## src/rtl/spi_master_param.sv

```systemverilog
// Parametrised single-edge SPI master: all CPOL/CPHA modes, programmable SCLK divider, NUM_SLAVES chip selects.
// Defining SPIM_LSB_FIRST_EN adds the lsb_first port (LSB-first shift and receive); otherwise always MSB first.
module spi_master_param #(
   parameter int unsigned DATA_W     = 8,
   parameter int unsigned NUM_SLAVES = 3,
   parameter int unsigned SEL_W      = 2,
   parameter int unsigned DIV_W      = 8
) (
   input  logic                  clk,
   input  logic                  reset,
   input  logic                  start,
   input  logic                  cpol,
   input  logic                  cpha,
   input  logic [SEL_W-1:0]      slave_sel,
   input  logic [DIV_W-1:0]      clk_div,
   input  logic [DATA_W-1:0]     tx_data,
`ifdef SPIM_LSB_FIRST_EN
   input  logic                  lsb_first,
`endif
   output logic [DATA_W-1:0]     rx_data,
   output logic                  busy,
   output logic                  done,
   output logic                  sclk,
   output logic                  mosi,
   input  logic                  miso,
   output logic [NUM_SLAVES-1:0] cs_n
);

   localparam int unsigned HP_W    = $clog2(2 * DATA_W);
   localparam int unsigned HP_LAST = 2 * DATA_W - 1;

   typedef enum logic [2:0] {S_IDLE, S_SETUP, S_XFER, S_HOLD, S_DONE} state_e;

   state_e                  state_q, state_d;
   logic [DIV_W:0]          cnt_q, cnt_d;
   logic [HP_W-1:0]         hp_q, hp_d;
   logic [DIV_W-1:0]        div_q, div_d;
   logic                    cpol_q, cpol_d;
   logic                    cpha_q, cpha_d;
   logic [DATA_W-1:0]       tx_sr_q, tx_sr_d;
   logic [DATA_W-1:0]       rx_sr_q, rx_sr_d;
   logic [DATA_W-1:0]       rx_data_q, rx_data_d;
   logic                    busy_q, busy_d;
   logic                    done_q, done_d;
   logic                    sclk_q, sclk_d;
   logic                    mosi_q, mosi_d;
   logic [NUM_SLAVES-1:0]   cs_n_q, cs_n_d;

   logic                    hp_tc;
   logic                    edge_en;
   logic [HP_W-1:0]         edge_idx;
   logic                    do_shift;
   logic                    lsb_start;
   logic                    lsb_cur;

`ifdef SPIM_LSB_FIRST_EN
   logic lsb_q, lsb_d;
   assign lsb_start = lsb_first;
   assign lsb_cur   = lsb_q;
`else
   assign lsb_start = 1'b0;
   assign lsb_cur   = 1'b0;
`endif

   always_comb begin
      state_d   = state_q;
      cnt_d     = cnt_q;
      hp_d      = hp_q;
      div_d     = div_q;
      cpol_d    = cpol_q;
      cpha_d    = cpha_q;
      tx_sr_d   = tx_sr_q;
      rx_sr_d   = rx_sr_q;
      rx_data_d = rx_data_q;
      busy_d    = busy_q;
      done_d    = 1'b0;
      sclk_d    = sclk_q;
      mosi_d    = mosi_q;
      cs_n_d    = cs_n_q;
      edge_en   = 1'b0;
      edge_idx  = '0;
      do_shift  = 1'b0;
      hp_tc     = (cnt_q == {1'b0, div_q});
`ifdef SPIM_LSB_FIRST_EN
      lsb_d     = lsb_q;
`endif

      case (state_q)
         // DONE behaves like IDLE so a start in the done cycle is taken back-to-back
         S_IDLE, S_DONE: begin
            state_d = S_IDLE;
            busy_d  = 1'b0;
            cs_n_d  = '1;
            sclk_d  = cpol;
            if (start) begin
               state_d = S_SETUP;
               cnt_d   = '0;
               div_d   = clk_div;
               cpol_d  = cpol;
               cpha_d  = cpha;
               tx_sr_d = tx_data;
               rx_sr_d = '0;
               busy_d  = 1'b1;
               mosi_d  = lsb_start ? tx_data[0] : tx_data[DATA_W-1];
               for (int unsigned i = 0; i < NUM_SLAVES; i++)
                  cs_n_d[i] = (slave_sel != SEL_W'(i));
`ifdef SPIM_LSB_FIRST_EN
               lsb_d   = lsb_first;
`endif
            end
         end
         S_SETUP: begin
            cnt_d = cnt_q + 1'b1;
            if (hp_tc) begin
               cnt_d    = '0;
               state_d  = S_XFER;
               hp_d     = '0;
               edge_en  = 1'b1;
               edge_idx = '0;
            end
         end
         S_XFER: begin
            cnt_d = cnt_q + 1'b1;
            if (hp_tc) begin
               cnt_d = '0;
               if (hp_q == HP_W'(HP_LAST)) begin
                  state_d = S_HOLD;
                  sclk_d  = cpol_q;
               end else begin
                  hp_d     = hp_q + 1'b1;
                  edge_en  = 1'b1;
                  edge_idx = hp_q + 1'b1;
               end
            end
         end
         S_HOLD: begin
            cnt_d = cnt_q + 1'b1;
            if (hp_tc) begin
               cnt_d     = '0;
               state_d   = S_DONE;
               done_d    = 1'b1;
               busy_d    = 1'b0;
               cs_n_d    = '1;
               rx_data_d = rx_sr_q;
               sclk_d    = cpol_q;
            end
         end
         default: state_d = S_IDLE;
      endcase

      // Even half-period index = leading SCLK edge, odd = trailing edge
      if (edge_en) begin
         sclk_d = ~sclk_q;
         if (edge_idx[0] == cpha_q)
            rx_sr_d = lsb_cur ? {miso, rx_sr_q[DATA_W-1:1]} : {rx_sr_q[DATA_W-2:0], miso};
         if (cpha_q)
            do_shift = !edge_idx[0] && (edge_idx != '0);
         else
            do_shift = edge_idx[0] && (edge_idx != HP_W'(HP_LAST));
         if (do_shift) begin
            if (lsb_cur) begin
               tx_sr_d = tx_sr_q >> 1;
               mosi_d  = tx_sr_q[1];
            end else begin
               tx_sr_d = tx_sr_q << 1;
               mosi_d  = tx_sr_q[DATA_W-2];
            end
         end
      end
   end

   always_ff @(posedge clk) begin
      if (reset) begin
         state_q   <= S_IDLE;
         cnt_q     <= '0;
         hp_q      <= '0;
         div_q     <= '0;
         cpol_q    <= 1'b0;
         cpha_q    <= 1'b0;
         tx_sr_q   <= '0;
         rx_sr_q   <= '0;
         rx_data_q <= '0;
         busy_q    <= 1'b0;
         done_q    <= 1'b0;
         sclk_q    <= 1'b0;
         mosi_q    <= 1'b0;
         cs_n_q    <= '1;
`ifdef SPIM_LSB_FIRST_EN
         lsb_q     <= 1'b0;
`endif
      end else begin
         state_q   <= state_d;
         cnt_q     <= cnt_d;
         hp_q      <= hp_d;
         div_q     <= div_d;
         cpol_q    <= cpol_d;
         cpha_q    <= cpha_d;
         tx_sr_q   <= tx_sr_d;
         rx_sr_q   <= rx_sr_d;
         rx_data_q <= rx_data_d;
         busy_q    <= busy_d;
         done_q    <= done_d;
         sclk_q    <= sclk_d;
         mosi_q    <= mosi_d;
         cs_n_q    <= cs_n_d;
`ifdef SPIM_LSB_FIRST_EN
         lsb_q     <= lsb_d;
`endif
      end
   end

   assign rx_data = rx_data_q;
   assign busy    = busy_q;
   assign done    = done_q;
   assign sclk    = sclk_q;
   assign mosi    = mosi_q;
   assign cs_n    = cs_n_q;

endmodule

```

## config.mk

```make
export PLATFORM = asap7
export DESIGN_NAME = spi_master_param
export DESIGN_NICKNAME = d
export VERILOG_FILES = /design/src/rtl/spi_master_param.sv
export SDC_FILE = /design/constraint.sdc
export NUM_CORES = 1
export LEC_CHECK = 0
export BUFFER_PORTS_ARGS = -buffer_cell BUFx2_ASAP7_75t_R
export CAP_MARGIN = 20
export CORE_MARGIN = 1
export CORE_UTILIZATION = 30
export CORNER = BC
export CTS_CLUSTER_DIAMETER = 25
export DETAILED_ROUTE_END_ITERATION = 6
export PLACE_DENSITY = 0.52
export SYNTH_ARGS = -nofsm -noshare
export SYNTH_HDL_FRONTEND = slang
export SYNTH_SLANG_ARGS = --single-unit
```

## constraint.sdc

```tcl
# times in ps, capacitances in fF
create_clock -name clk -period 220 [get_ports clk]
set_clock_uncertainty 15 [all_clocks]
set_input_delay 44 -clock clk [delete_from_list [all_inputs] [get_ports clk]]
set_output_delay 44 -clock clk [all_outputs]
set_load 1 [all_outputs]
```

======== Word-level counts from Yosys, hierarchy flattened ========
Cells that the tools add are included.
Widths: inputs -> output; s select.
storage, ports and cells
  input bits .............................. 24
  register bits ........................... 57
cells by class
  equal/unequal tests ..................... 19
  bitwise logic cells ..................... 2
  reduce and logical (&&, ||, !) cells .... 20
  muxes and demuxes ....................... 45
  add/sub/neg operators ................... 2
operator list
  cell                 number
  $mux 8               8
  $mux 4               6
  $mux 3               6
  $mux 9               2
  $pmux 9 s2           1
  $mux 1               16
  $ne 2x2->1 const B   7
  $pmux 3 s4           1
  $reduce_and 4->1     3
  $add 9x1->9 const B  1
  $eq 9x8->1           1
  $ne 3x3->1 const B   3
  $pmux 4 s2           1
  $reduce_and 2->1     4
  $reduce_bool 2->1    4
  $reduce_bool 4->1    2
  $eq 3x2->1 const B   2
  $pmux 3 s2           1
  $add 4x1->4 const B  1
  $eq 4x4->1 const B   1
  $ne 4x4->1 const B   1
  $pmux 1 s2           2
  $reduce_or 2->1      2
  $eq 3x1->1 const B   1
  9 further kinds      11

======== Longest topological paths before layout ========
Gate-level depths: netlist (run 1).
  depth in word-level cells ............... 10
  mapped depth ............................ 8
  depth with buffers taken out ............ 6

======== Least setup slack after synthesis (run 1) ========
No wires, ideal clock.
  path kind ............................... register to register
  from .................................... register state_q[1]
  to ...................................... register rx_sr_q[0]
  library setup time ...................... 15.0 ps
  data required time ...................... 190.0 ps
  setup slack ............................. -1.7 ps
  arrival ................................. 191.7 ps
  period minus slack after synthesis ...... 221.7 ps
  stages on the path, launching flop included .. 8
  cells stage by stage .................... DFFHQNx1 INVx2 AND4x1 XOR2x2 AND4x1 BUFx3 AND3x1 OR2x2
between the ends
  word-level cells in the longest chain between the ends .. 5
RTL lines
  item                                              line     text
  from (decl)                                       34       state_e state_q, state_d;
  from (signal assigned)                            192      state_q <= state_d;
  $eq 3x3->1, or another cell as far along          88       case (state_q)
  $reduce_or 2->1 / $mux 4 (equally long branches)  --
  $mux 8 / $eq 1x1->1 (equally long branches)       88, 154
  $mux 8                                            154      if (edge_idx[0] == cpha_q)
  $mux 8 (*)                                        152      if (edge_en) begin
  to (signal assigned)                              199      rx_sr_q <= rx_sr_d;
  to (decl)                                         41       logic [DATA_W-1:0] rx_sr_q, rx_sr_d;
Mark *: on every way between the ends. The rest lies on a longest branch, timed or not.
A chain may end at the register's enable or synchronous reset.

======== Final worst setup path (run 1) ========
  from .................................... register state_q[0]
  to ...................................... register hp_q[2]
between the ends
  word-level cells in the longest chain between the ends .. 3
RTL lines
  item                                                                     line  text
  $eq 3x2->1 / $eq 3x1->1 (equally long branches)                          88
  $ne 2x2->1 (no source line) / $reduce_bool 2->1 (equally long branches)  --
  $reduce_and 4->1 (no source line)                                        --
  to (signal assigned)                                                     194   hp_q <= hp_d;
  to (decl)                                                                36    logic [HP_W-1:0] hp_q, hp_d;
Parallel ways exist; a longest one is shown, timed or not.

==> impl_metrics.ini, run 1 <==
[floorplan]
die_x_um = 13.69
rows = 43
ioPinCount = 39
fp.coreArea_um2 = 135.4
fp.dieH_um = 13.69
design.die.area_um2 = 187.4
start_util = 0.3028

[timing]
slew_headroom = 0.7994
worst_pin_slew_ps = 64.19
max_freq_mhz = 4619
min_period_over_period = 0.9842
hold_viol = 0
period_needed_ps = 216.5
fin_setup_tns_ps = 0
hold_slack_ps = 1.285
setup_violations = 0
setup_ws_ps = 3.483
slew_viol_final = 0
rsz0062_at_grt = true

[placement]
dp_slack_ps = 1.025
dp_cells = 450
port_buffers = 38
gp_congestion = 0.5489
placed_cell_area_um2 = 46.93
hpwlAfterDp_um = 579

[synthesis]
synth_comb_area_leader = simple AND/OR/NAND/NOR gates
synth-seq-cells = 56
synth_compound_area_frac = 0.1949
syn_area_um2 = 41.00
synth_adder_area_share = 0
synth_xor_xnor_area_share = 0.04765
ys.flop_type = DFFHQNx1
synthCells = 319
synth.distinct_cells = 34
async_flop_share = 0
ys_seq_area_frac = 0.3983
syn_nets = 343
syn_avg_cell_area_um2 = 0.1285
synth-simple-area-share = 0.2781
yosys_warnings = 1

[critical_path]
worstSetupPathType = register to register
arrival_ps = 239
required_ps = 243
setup.worst_path.end_class = register
cp_max_fo = 8
cp-start-kind = register

[power]
leakage_nw = 32.75
power.density_nw_per_um2 = 22160
vdd_drop_max_mv = 5.651
total_power_mw = 1.075

[job]
maxCapViolations = 0

[finish]
nets = 399
layout.cells.non_filler = 462
drive_above_1_share = 0.3830
final_common_cell = DFFHQNx1
final_cell_mix = DFFHQNx1 (55), BUFx2 (40), NAND2x1 (37)
num_antenna_cells = 0
area_delta_synth_final_pct = 18.35
final_cell_area_um2 = 48.52
postLayoutCoreUtil = 0.3583

[route]
drc_errors = 0
routed_wl_um = 769
drt-initial-drc-count = 74
via_per_inst = 6.177
ant_nets = 0
num_vias = 2854
first_pass_iters = 4
wire_per_inst_um = 1.665

[cts]
cts_buffer_depth = 2
clock-root-buffer = BUFx4
numCtsBuffers = 5
clk_pin_slew_ps = 23
cts_tree = done
numClockSinks = 56
clk_latency_ps = 46
h-tree-depth = 2

[status]
status = complete, no violations

[global_routing]
track_usage = 0.05106
grt_overflow = 0
first_global_vias = 2750
grt_start_max_net_pins = 39
grt_pass1_wl_um = 1248

[min_path]
hp-class = input pin to register
-- timing repair --
item	CTS	global route
endpoints found under the hold margin	0	2
setup buffers	0	2
gates resized for setup	0	1
hold buffers	0	2
endpoints found under the setup margin	0	5
-- registers in the layout (all words and copies together) (netlist names), 3 cells and up --
register  count
rx_sr_q       8
cnt_q         9
cs_n          3
hp_q          4
rx_data       8
div_q         8
state_q       3
tx_sr_q       7
-- critical path, cell delays in order, from the launching register on --
cell	delay, ps
DFFHQNx1	59
AND3x2	39
AO21x1	20
AND3x1	27
AND5x1	31
AO221x1	16
-- routing by layer --
layer | part of all wire | wire length, µm | global-route usage | vias to the layer above
M6 | 0 | 0 | 0 | 0
M3 | 0.51 | 391 | 0.1062 | 104
M7 | 0 | 0 | 0 | -
M4 | 0.044 | 34 | 0.01311 | 38
M5 | 0.043 | 33 | 0.02129 | 0
M1 | - | - | - | 1194
M2 | 0.40 | 310 | 0.1075 | 1518
-- worst paths after layout --
check	end	depth (start not counted)	startpoint	slack, ps
worst min-delay path	div_q[1]$_SDFFE_PP0P_	2	clk_div[1]	1
worst max-delay path	hp_q[2]$_SDFFE_PP0P_	5	state_q[0]$_SDFFE_PP0P_	3
worst max register to register	hp_q[2]$_SDFFE_PP0P_	5	state_q[0]$_SDFFE_PP0P_	3
worst min register to register	rx_sr_q[7]$_SDFF_PP0_	2	rx_sr_q[7]$_SDFF_PP0_	31
-- report_power, final --
group	internal [mW]	total, mW	switching [mW]
clock network	0.148	0.276	0.128
logic	0.166	0.337	0.172
registers	0.432	0.462	0.0297
-- final cells by class --
cell class	instances	area (µm²)
clock buffers	7	1.181
flip-flops and latches	56	16.34
fillers	647	86.90
well taps	86	2.508
inverters	34	1.516
multi-input cells	210	21.36
repair buffers	68	5.540
clock inverters	1	0.07290
-- cells in the mapped netlist (all sizes together), types with 6 or more instances --
master  number  area [µm²]
DFFHQN      56       16.33
NAND2       37       3.237
INV         34       1.502
AO21        30       2.639
OA211       29       3.383
AND3        22       2.056
NOR2        20       1.750
BUF         19       1.822
OR3         14       1.225
AND2         9      0.7873
XNOR2        9       1.473
AND4         8      0.8311
OA21         6      0.6124
-- cells by family after synthesis --
family	Yosys count
AOI/OAI and AO/OA	75
DFF	56
xor gates and xnor gates	12
and+or+nand+nor	123
buffers and inverters	53
Power figures use the tool's default switching activity.
==> run 2: changes to the inputs <==
BUFFER_PORTS_ARGS = -buffer_cell BUFx3_ASAP7_75t_R   (was -buffer_cell BUFx2_ASAP7_75t_R)
==> run 2 against run 1 <==
Against the previous run: worst hold slack better by 0.63 ps; largest power group unchanged; first-iteration DRC count is 5.4% lower; utilization is 0.93 points higher; wire length is 2.0% higher.
==> impl_metrics.ini, run 2 (synthesis gave the netlist of run 1 again) <==
[status]
status = complete, no violations

[placement]
hpwlAfterDp_um = 574.7
port_buffers = 38
gp_congestion = 0.5445

[floorplan]
design.die.area_um2 = 187.4
ioPinCount = 39
fp.coreArea_um2 = 135.4
die_x_um = 13.69
fp.dieH_um = 13.69
start_util = 0.3028
rows = 43

[critical_path]
cp_max_fo = 7
crit_chain = OR2x2 > AO221x2 > OR3x1 > OR4x2 > AND3x1 > AO21x1
cp-startpoint = div_q[6]$_SDFFE_PP0P_
critPathSlowestCell = DFFHQNx1
setup.worst_path.end_class = register
cp-start-kind = register
arrival_ps = 246
required_ps = 251
r2r-start = div_q[6]$_SDFFE_PP0P_
crit_path_max_incr_delay_ps = 46
worstSetupPathType = register to register

[route]
via_per_inst = 6.165
drc_errors = 0
wire_per_inst_um = 1.661
num_vias = 2910
drt-initial-drc-count = 70
first_pass_iters = 3
routed_wl_um = 784
ant_nets = 0

[timing]
period_needed_ps = 215.1
min_period_over_period = 0.9777
slew_headroom = 0.7961
rsz0062_at_grt = false
slew_viol_final = 0
worst_pin_slew_ps = 65.26
hold_viol = 0
setup_violations = 0
max_freq_mhz = 4649
hold_slack_ps = 1.916
fin_setup_tns_ps = 0

[finish]
postLayoutCoreUtil = 0.3676
final_common_cell = BUFx3
regMostFlops = cnt_q
drive_above_1_share = 0.4041
nets = 409
num_antenna_cells = 0
largest_register_ffs = 9
final_cell_mix = BUFx3 (64), DFFHQNx1 (55), NAND2x1 (36)
area_delta_synth_final_pct = 21.41

[power]
total_power_mw = 1.055
power.density_nw_per_um2 = 21190
seqPwrFrac = 0.439
p_clk_frac = 0.216
leakage_nw = 34.07
internal_power_mw = 0.7104
switching_share = 0.3263
p_sw_mw = 0.3441
vdd_drop_max_mv = 4.516
p_comb_frac = 0.345

[cts]
cts_buffer_depth = 2
clock-root-buffer = BUFx4
cts_tree = done
clk_latency_ps = 46
numCtsBuffers = 5
clk_pin_slew_ps = 25
h-tree-depth = 2
numClockSinks = 56

[global_routing]
grt_start_max_net_pins = 39
first_global_vias = 2687
grt_overflow = 0
track_usage = 0.04990
grt_pass1_wl_um = 1214

[min_path]
hp-class = input pin to register
hp-start = miso

[job]
maxCapViolations = 0
==> run 2: timing repair <==
action,in CTS,in global routing
setup endpoints to repair,0,1
hold buffers,7,2
endpoints found under the hold margin,7,2
setup buffers,0,1
gates resized for setup,0,4
==> run 2: metrics by stage <==
step                      setup slack [ps]  instance area, µm²  cells
after global placement               4.169               47.81    453
final                                4.912               49.78    472
after floorplan                      1.008               41.03    319
after CTS                            4.006               49.28    468
after global routing                0.2138               49.78    472
after detailed placement             2.180               47.81    453
==> run 2: cell type report <==
class,instances,area (µm²)
clock inverter,2,0.2187
multi-input combinational,211,21.61
timing repair buffer,77,6.838
clock buffer,6,0.7436
inverter,34,1.516
tap,86,2.508
fill,694,85.64
sequential,56,16.34
==> run 2: per-layer routing <==
layer	up-vias	track usage	part of all wire	routed length, µm
M3	99	0.1012	0.49	386
M5	0	0.02238	0.041	32
M7	-	0	0	0
M4	33	0.01124	0.041	32
M2	1563	0.1083	0.42	332
M1	1215	-	-	-
M6	0	0	0	0
==> run 2: final timing paths <==
| kind | endpoint | slack, ps | cells after the start |
|---|---|---|---|
| hold / removal | rx_sr_q[0]$_SDFF_PP0_ | 2 | 3 |
| setup reg to reg | rx_sr_q[5]$_SDFF_PP0_ | 5 | 6 |
| hold reg to reg | busy$_SDFFE_PP0P_ | 31 | 2 |
| setup / recovery | rx_sr_q[5]$_SDFF_PP0_ | 5 | 6 |
==> run 2: power groups by stage <==
stage                     Clock (mW)  Combinational [mW]  Sequential [mW]
after floorplan                    0               0.293            0.472
after global routing           0.246               0.380            0.465
after CTS                      0.236               0.354            0.463
after detailed placement           0               0.350            0.479
after global placement             0               0.350            0.479
final                          0.228               0.364            0.463
==> run 2: critical path: cells and delay by family (launching register included) <==
kind               cells  cell delay [ps]
DFF                    1               46
and+or+nand+nor        4              106
AOI/OAI and AO/OA      2               47
==> run 3: changes to the inputs <==
SETUP_SLACK_MARGIN = 30.0   (was not set)
==> run 3 against run 2 <==
Against the previous run: fmax increased by 1.0%; sequential share of layout area fell by 1.3 points; sequential cell count unchanged; sequential power barely moved; non-clock buffer count grew 15; worst setup slack better by 2.2 ps; utilization is 1.6 points higher; die area stayed put; total power grew 1.7%; via count is essentially flat; clock power fell by 15%; largest cell class unchanged; highest routed layer unchanged.
==> impl_metrics.ini, run 3 (synthesis gave the netlist of run 1 again) <==
[power]
leakage_nw = 37.01
vdd_drop_max_mv = 4.601
total_power_mw = 1.073
power.density_nw_per_um2 = 20670

[floorplan]
rows = 43
die_x_um = 13.69
ioPinCount = 39
start_util = 0.3028
fp.coreArea_um2 = 135.4
fp.dieH_um = 13.69
design.die.area_um2 = 187.4

[job]
maxCapViolations = 0

[placement]
gp_congestion = 0.5544
placed_cell_area_um2 = 47.40
hpwlAfterDp_um = 572.6
port_buffers = 38

[cts]
clk_pin_slew_ps = 22
numCtsBuffers = 5
cts_tree = done
h-tree-depth = 2
clock-root-buffer = BUFx4
cts_buffer_depth = 2
numClockSinks = 56
clk_latency_ps = 45

[timing]
setup_violations = 0
max_freq_mhz = 4698
rsz0062_at_grt = true
period_needed_ps = 212.9
hold_slack_ps = 1.990
min_period_over_period = 0.9676
worst_pin_slew_ps = 62.12
slew_viol_final = 0
hold_viol = 0
slew_headroom = 0.8059

[critical_path]
worstSetupPathType = register to register
arrival_ps = 242
crit_path_max_incr_delay_ps = 45
critPathSlowestCell = DFFHQNx1
required_ps = 249
r2r-start = cnt_q[6]$_SDFFE_PP0P_
cp_max_fo = 7
crit_chain = OR2x2 > AO221x2 > OR3x1 > OR4x2 > AND3x1 > AO21x1
cp-startpoint = cnt_q[6]$_SDFFE_PP0P_
setup.worst_path.end_class = register
cp-start-kind = register

[global_routing]
track_usage = 0.05263
grt_overflow = 0
first_global_vias = 2775
grt_start_max_net_pins = 39
grt_pass1_wl_um = 1288

[finish]
final_common_cell = BUFx3
regArea_um2 = 16.39
nFillCells = 662
area_delta_synth_final_pct = 26.56
final_cell_mix = BUFx3 (77), DFFHQNx1 (52), INVx1 (33), NAND2x1 (33), OA211x2 (29)
regMostFlops = cnt_q
drive_above_1_share = 0.4536
largest_register_ffs = 9
final_cell_area_um2 = 51.89
nets = 423
multi_input_area_um2 = 22.28
num_antenna_cells = 0

[min_path]
hp-class = input pin to register
hp-start = clk_div[0]

[status]
status = complete, no violations

[route]
wire_per_inst_um = 1.689
ant_nets = 0
first_pass_iters = 4
routed_wl_um = 819
via_per_inst = 5.996
drc_errors = 0
drt-initial-drc-count = 74
num_vias = 2908
[run 3: cell type report]
type                    instances  area share
clock buffers                   7     0.01433
inverters                      34     0.02922
multi-input cells             210      0.4293
flip-flops and latches         56      0.3158
well taps                      86     0.04833
repair buffers                 92      0.1630
[run 3: timing repair]
action,4_1_cts,5_1_grt
resized for setup,20,7
cloned,2,0
hold endpoints to repair,0,6
endpoints found under the setup margin,56,49
pin swaps,18,18
setup buffers,12,11
hold buffers,0,6
[run 3: worst paths after layout]
check,end,slack [ps],depth (start not counted)
max,rx_sr_q[1]$_SDFF_PP0_,7,6
max reg2reg,rx_sr_q[1]$_SDFF_PP0_,7,6
min,div_q[0]$_SDFFE_PP0P_,2,2
min reg2reg,rx_sr_q[7]$_SDFF_PP0_,29,2
[run 3: where the power goes]
part,internal (mW),switching (mW)
logic,0.223,0.192
clock network,0.0770,0.117
registers,0.433,0.0307
total,0.733,0.340
[run 3: per-stage QoR]
step           cells  TNS, ps  setup slack, ps  utilization
6_report         485        0            7.137       0.3832
4_1_cts          468        0            7.897       0.3705
3_3_place_gp     447  -0.7786          -0.6559       0.3500
3_5_place_dp     447   -4.538           -3.784       0.3500
2_1_floorplan    319        0            5.327            -
5_1_grt          485        0            3.012       0.3832
[run 3: worst max-delay path: cells and delay by family (launching register included)]
| family | cells | cell delay [ps] |
|---|---|---|
| and+or+nand+nor | 4 | 105 |
| DFF | 1 | 45 |
| AOI/OAI and AO/OA | 2 | 45 |
[run 3: per-layer routing]
| metal | wire (µm) | GRT usage |
|---|---|---|
| M7 | 0 | 0 |
| M6 | 0 | 0 |
| M5 | 29 | 0.02064 |
| M4 | 41 | 0.01374 |
| M3 | 393 | 0.1030 |
| M2 | 356 | 0.1194 |
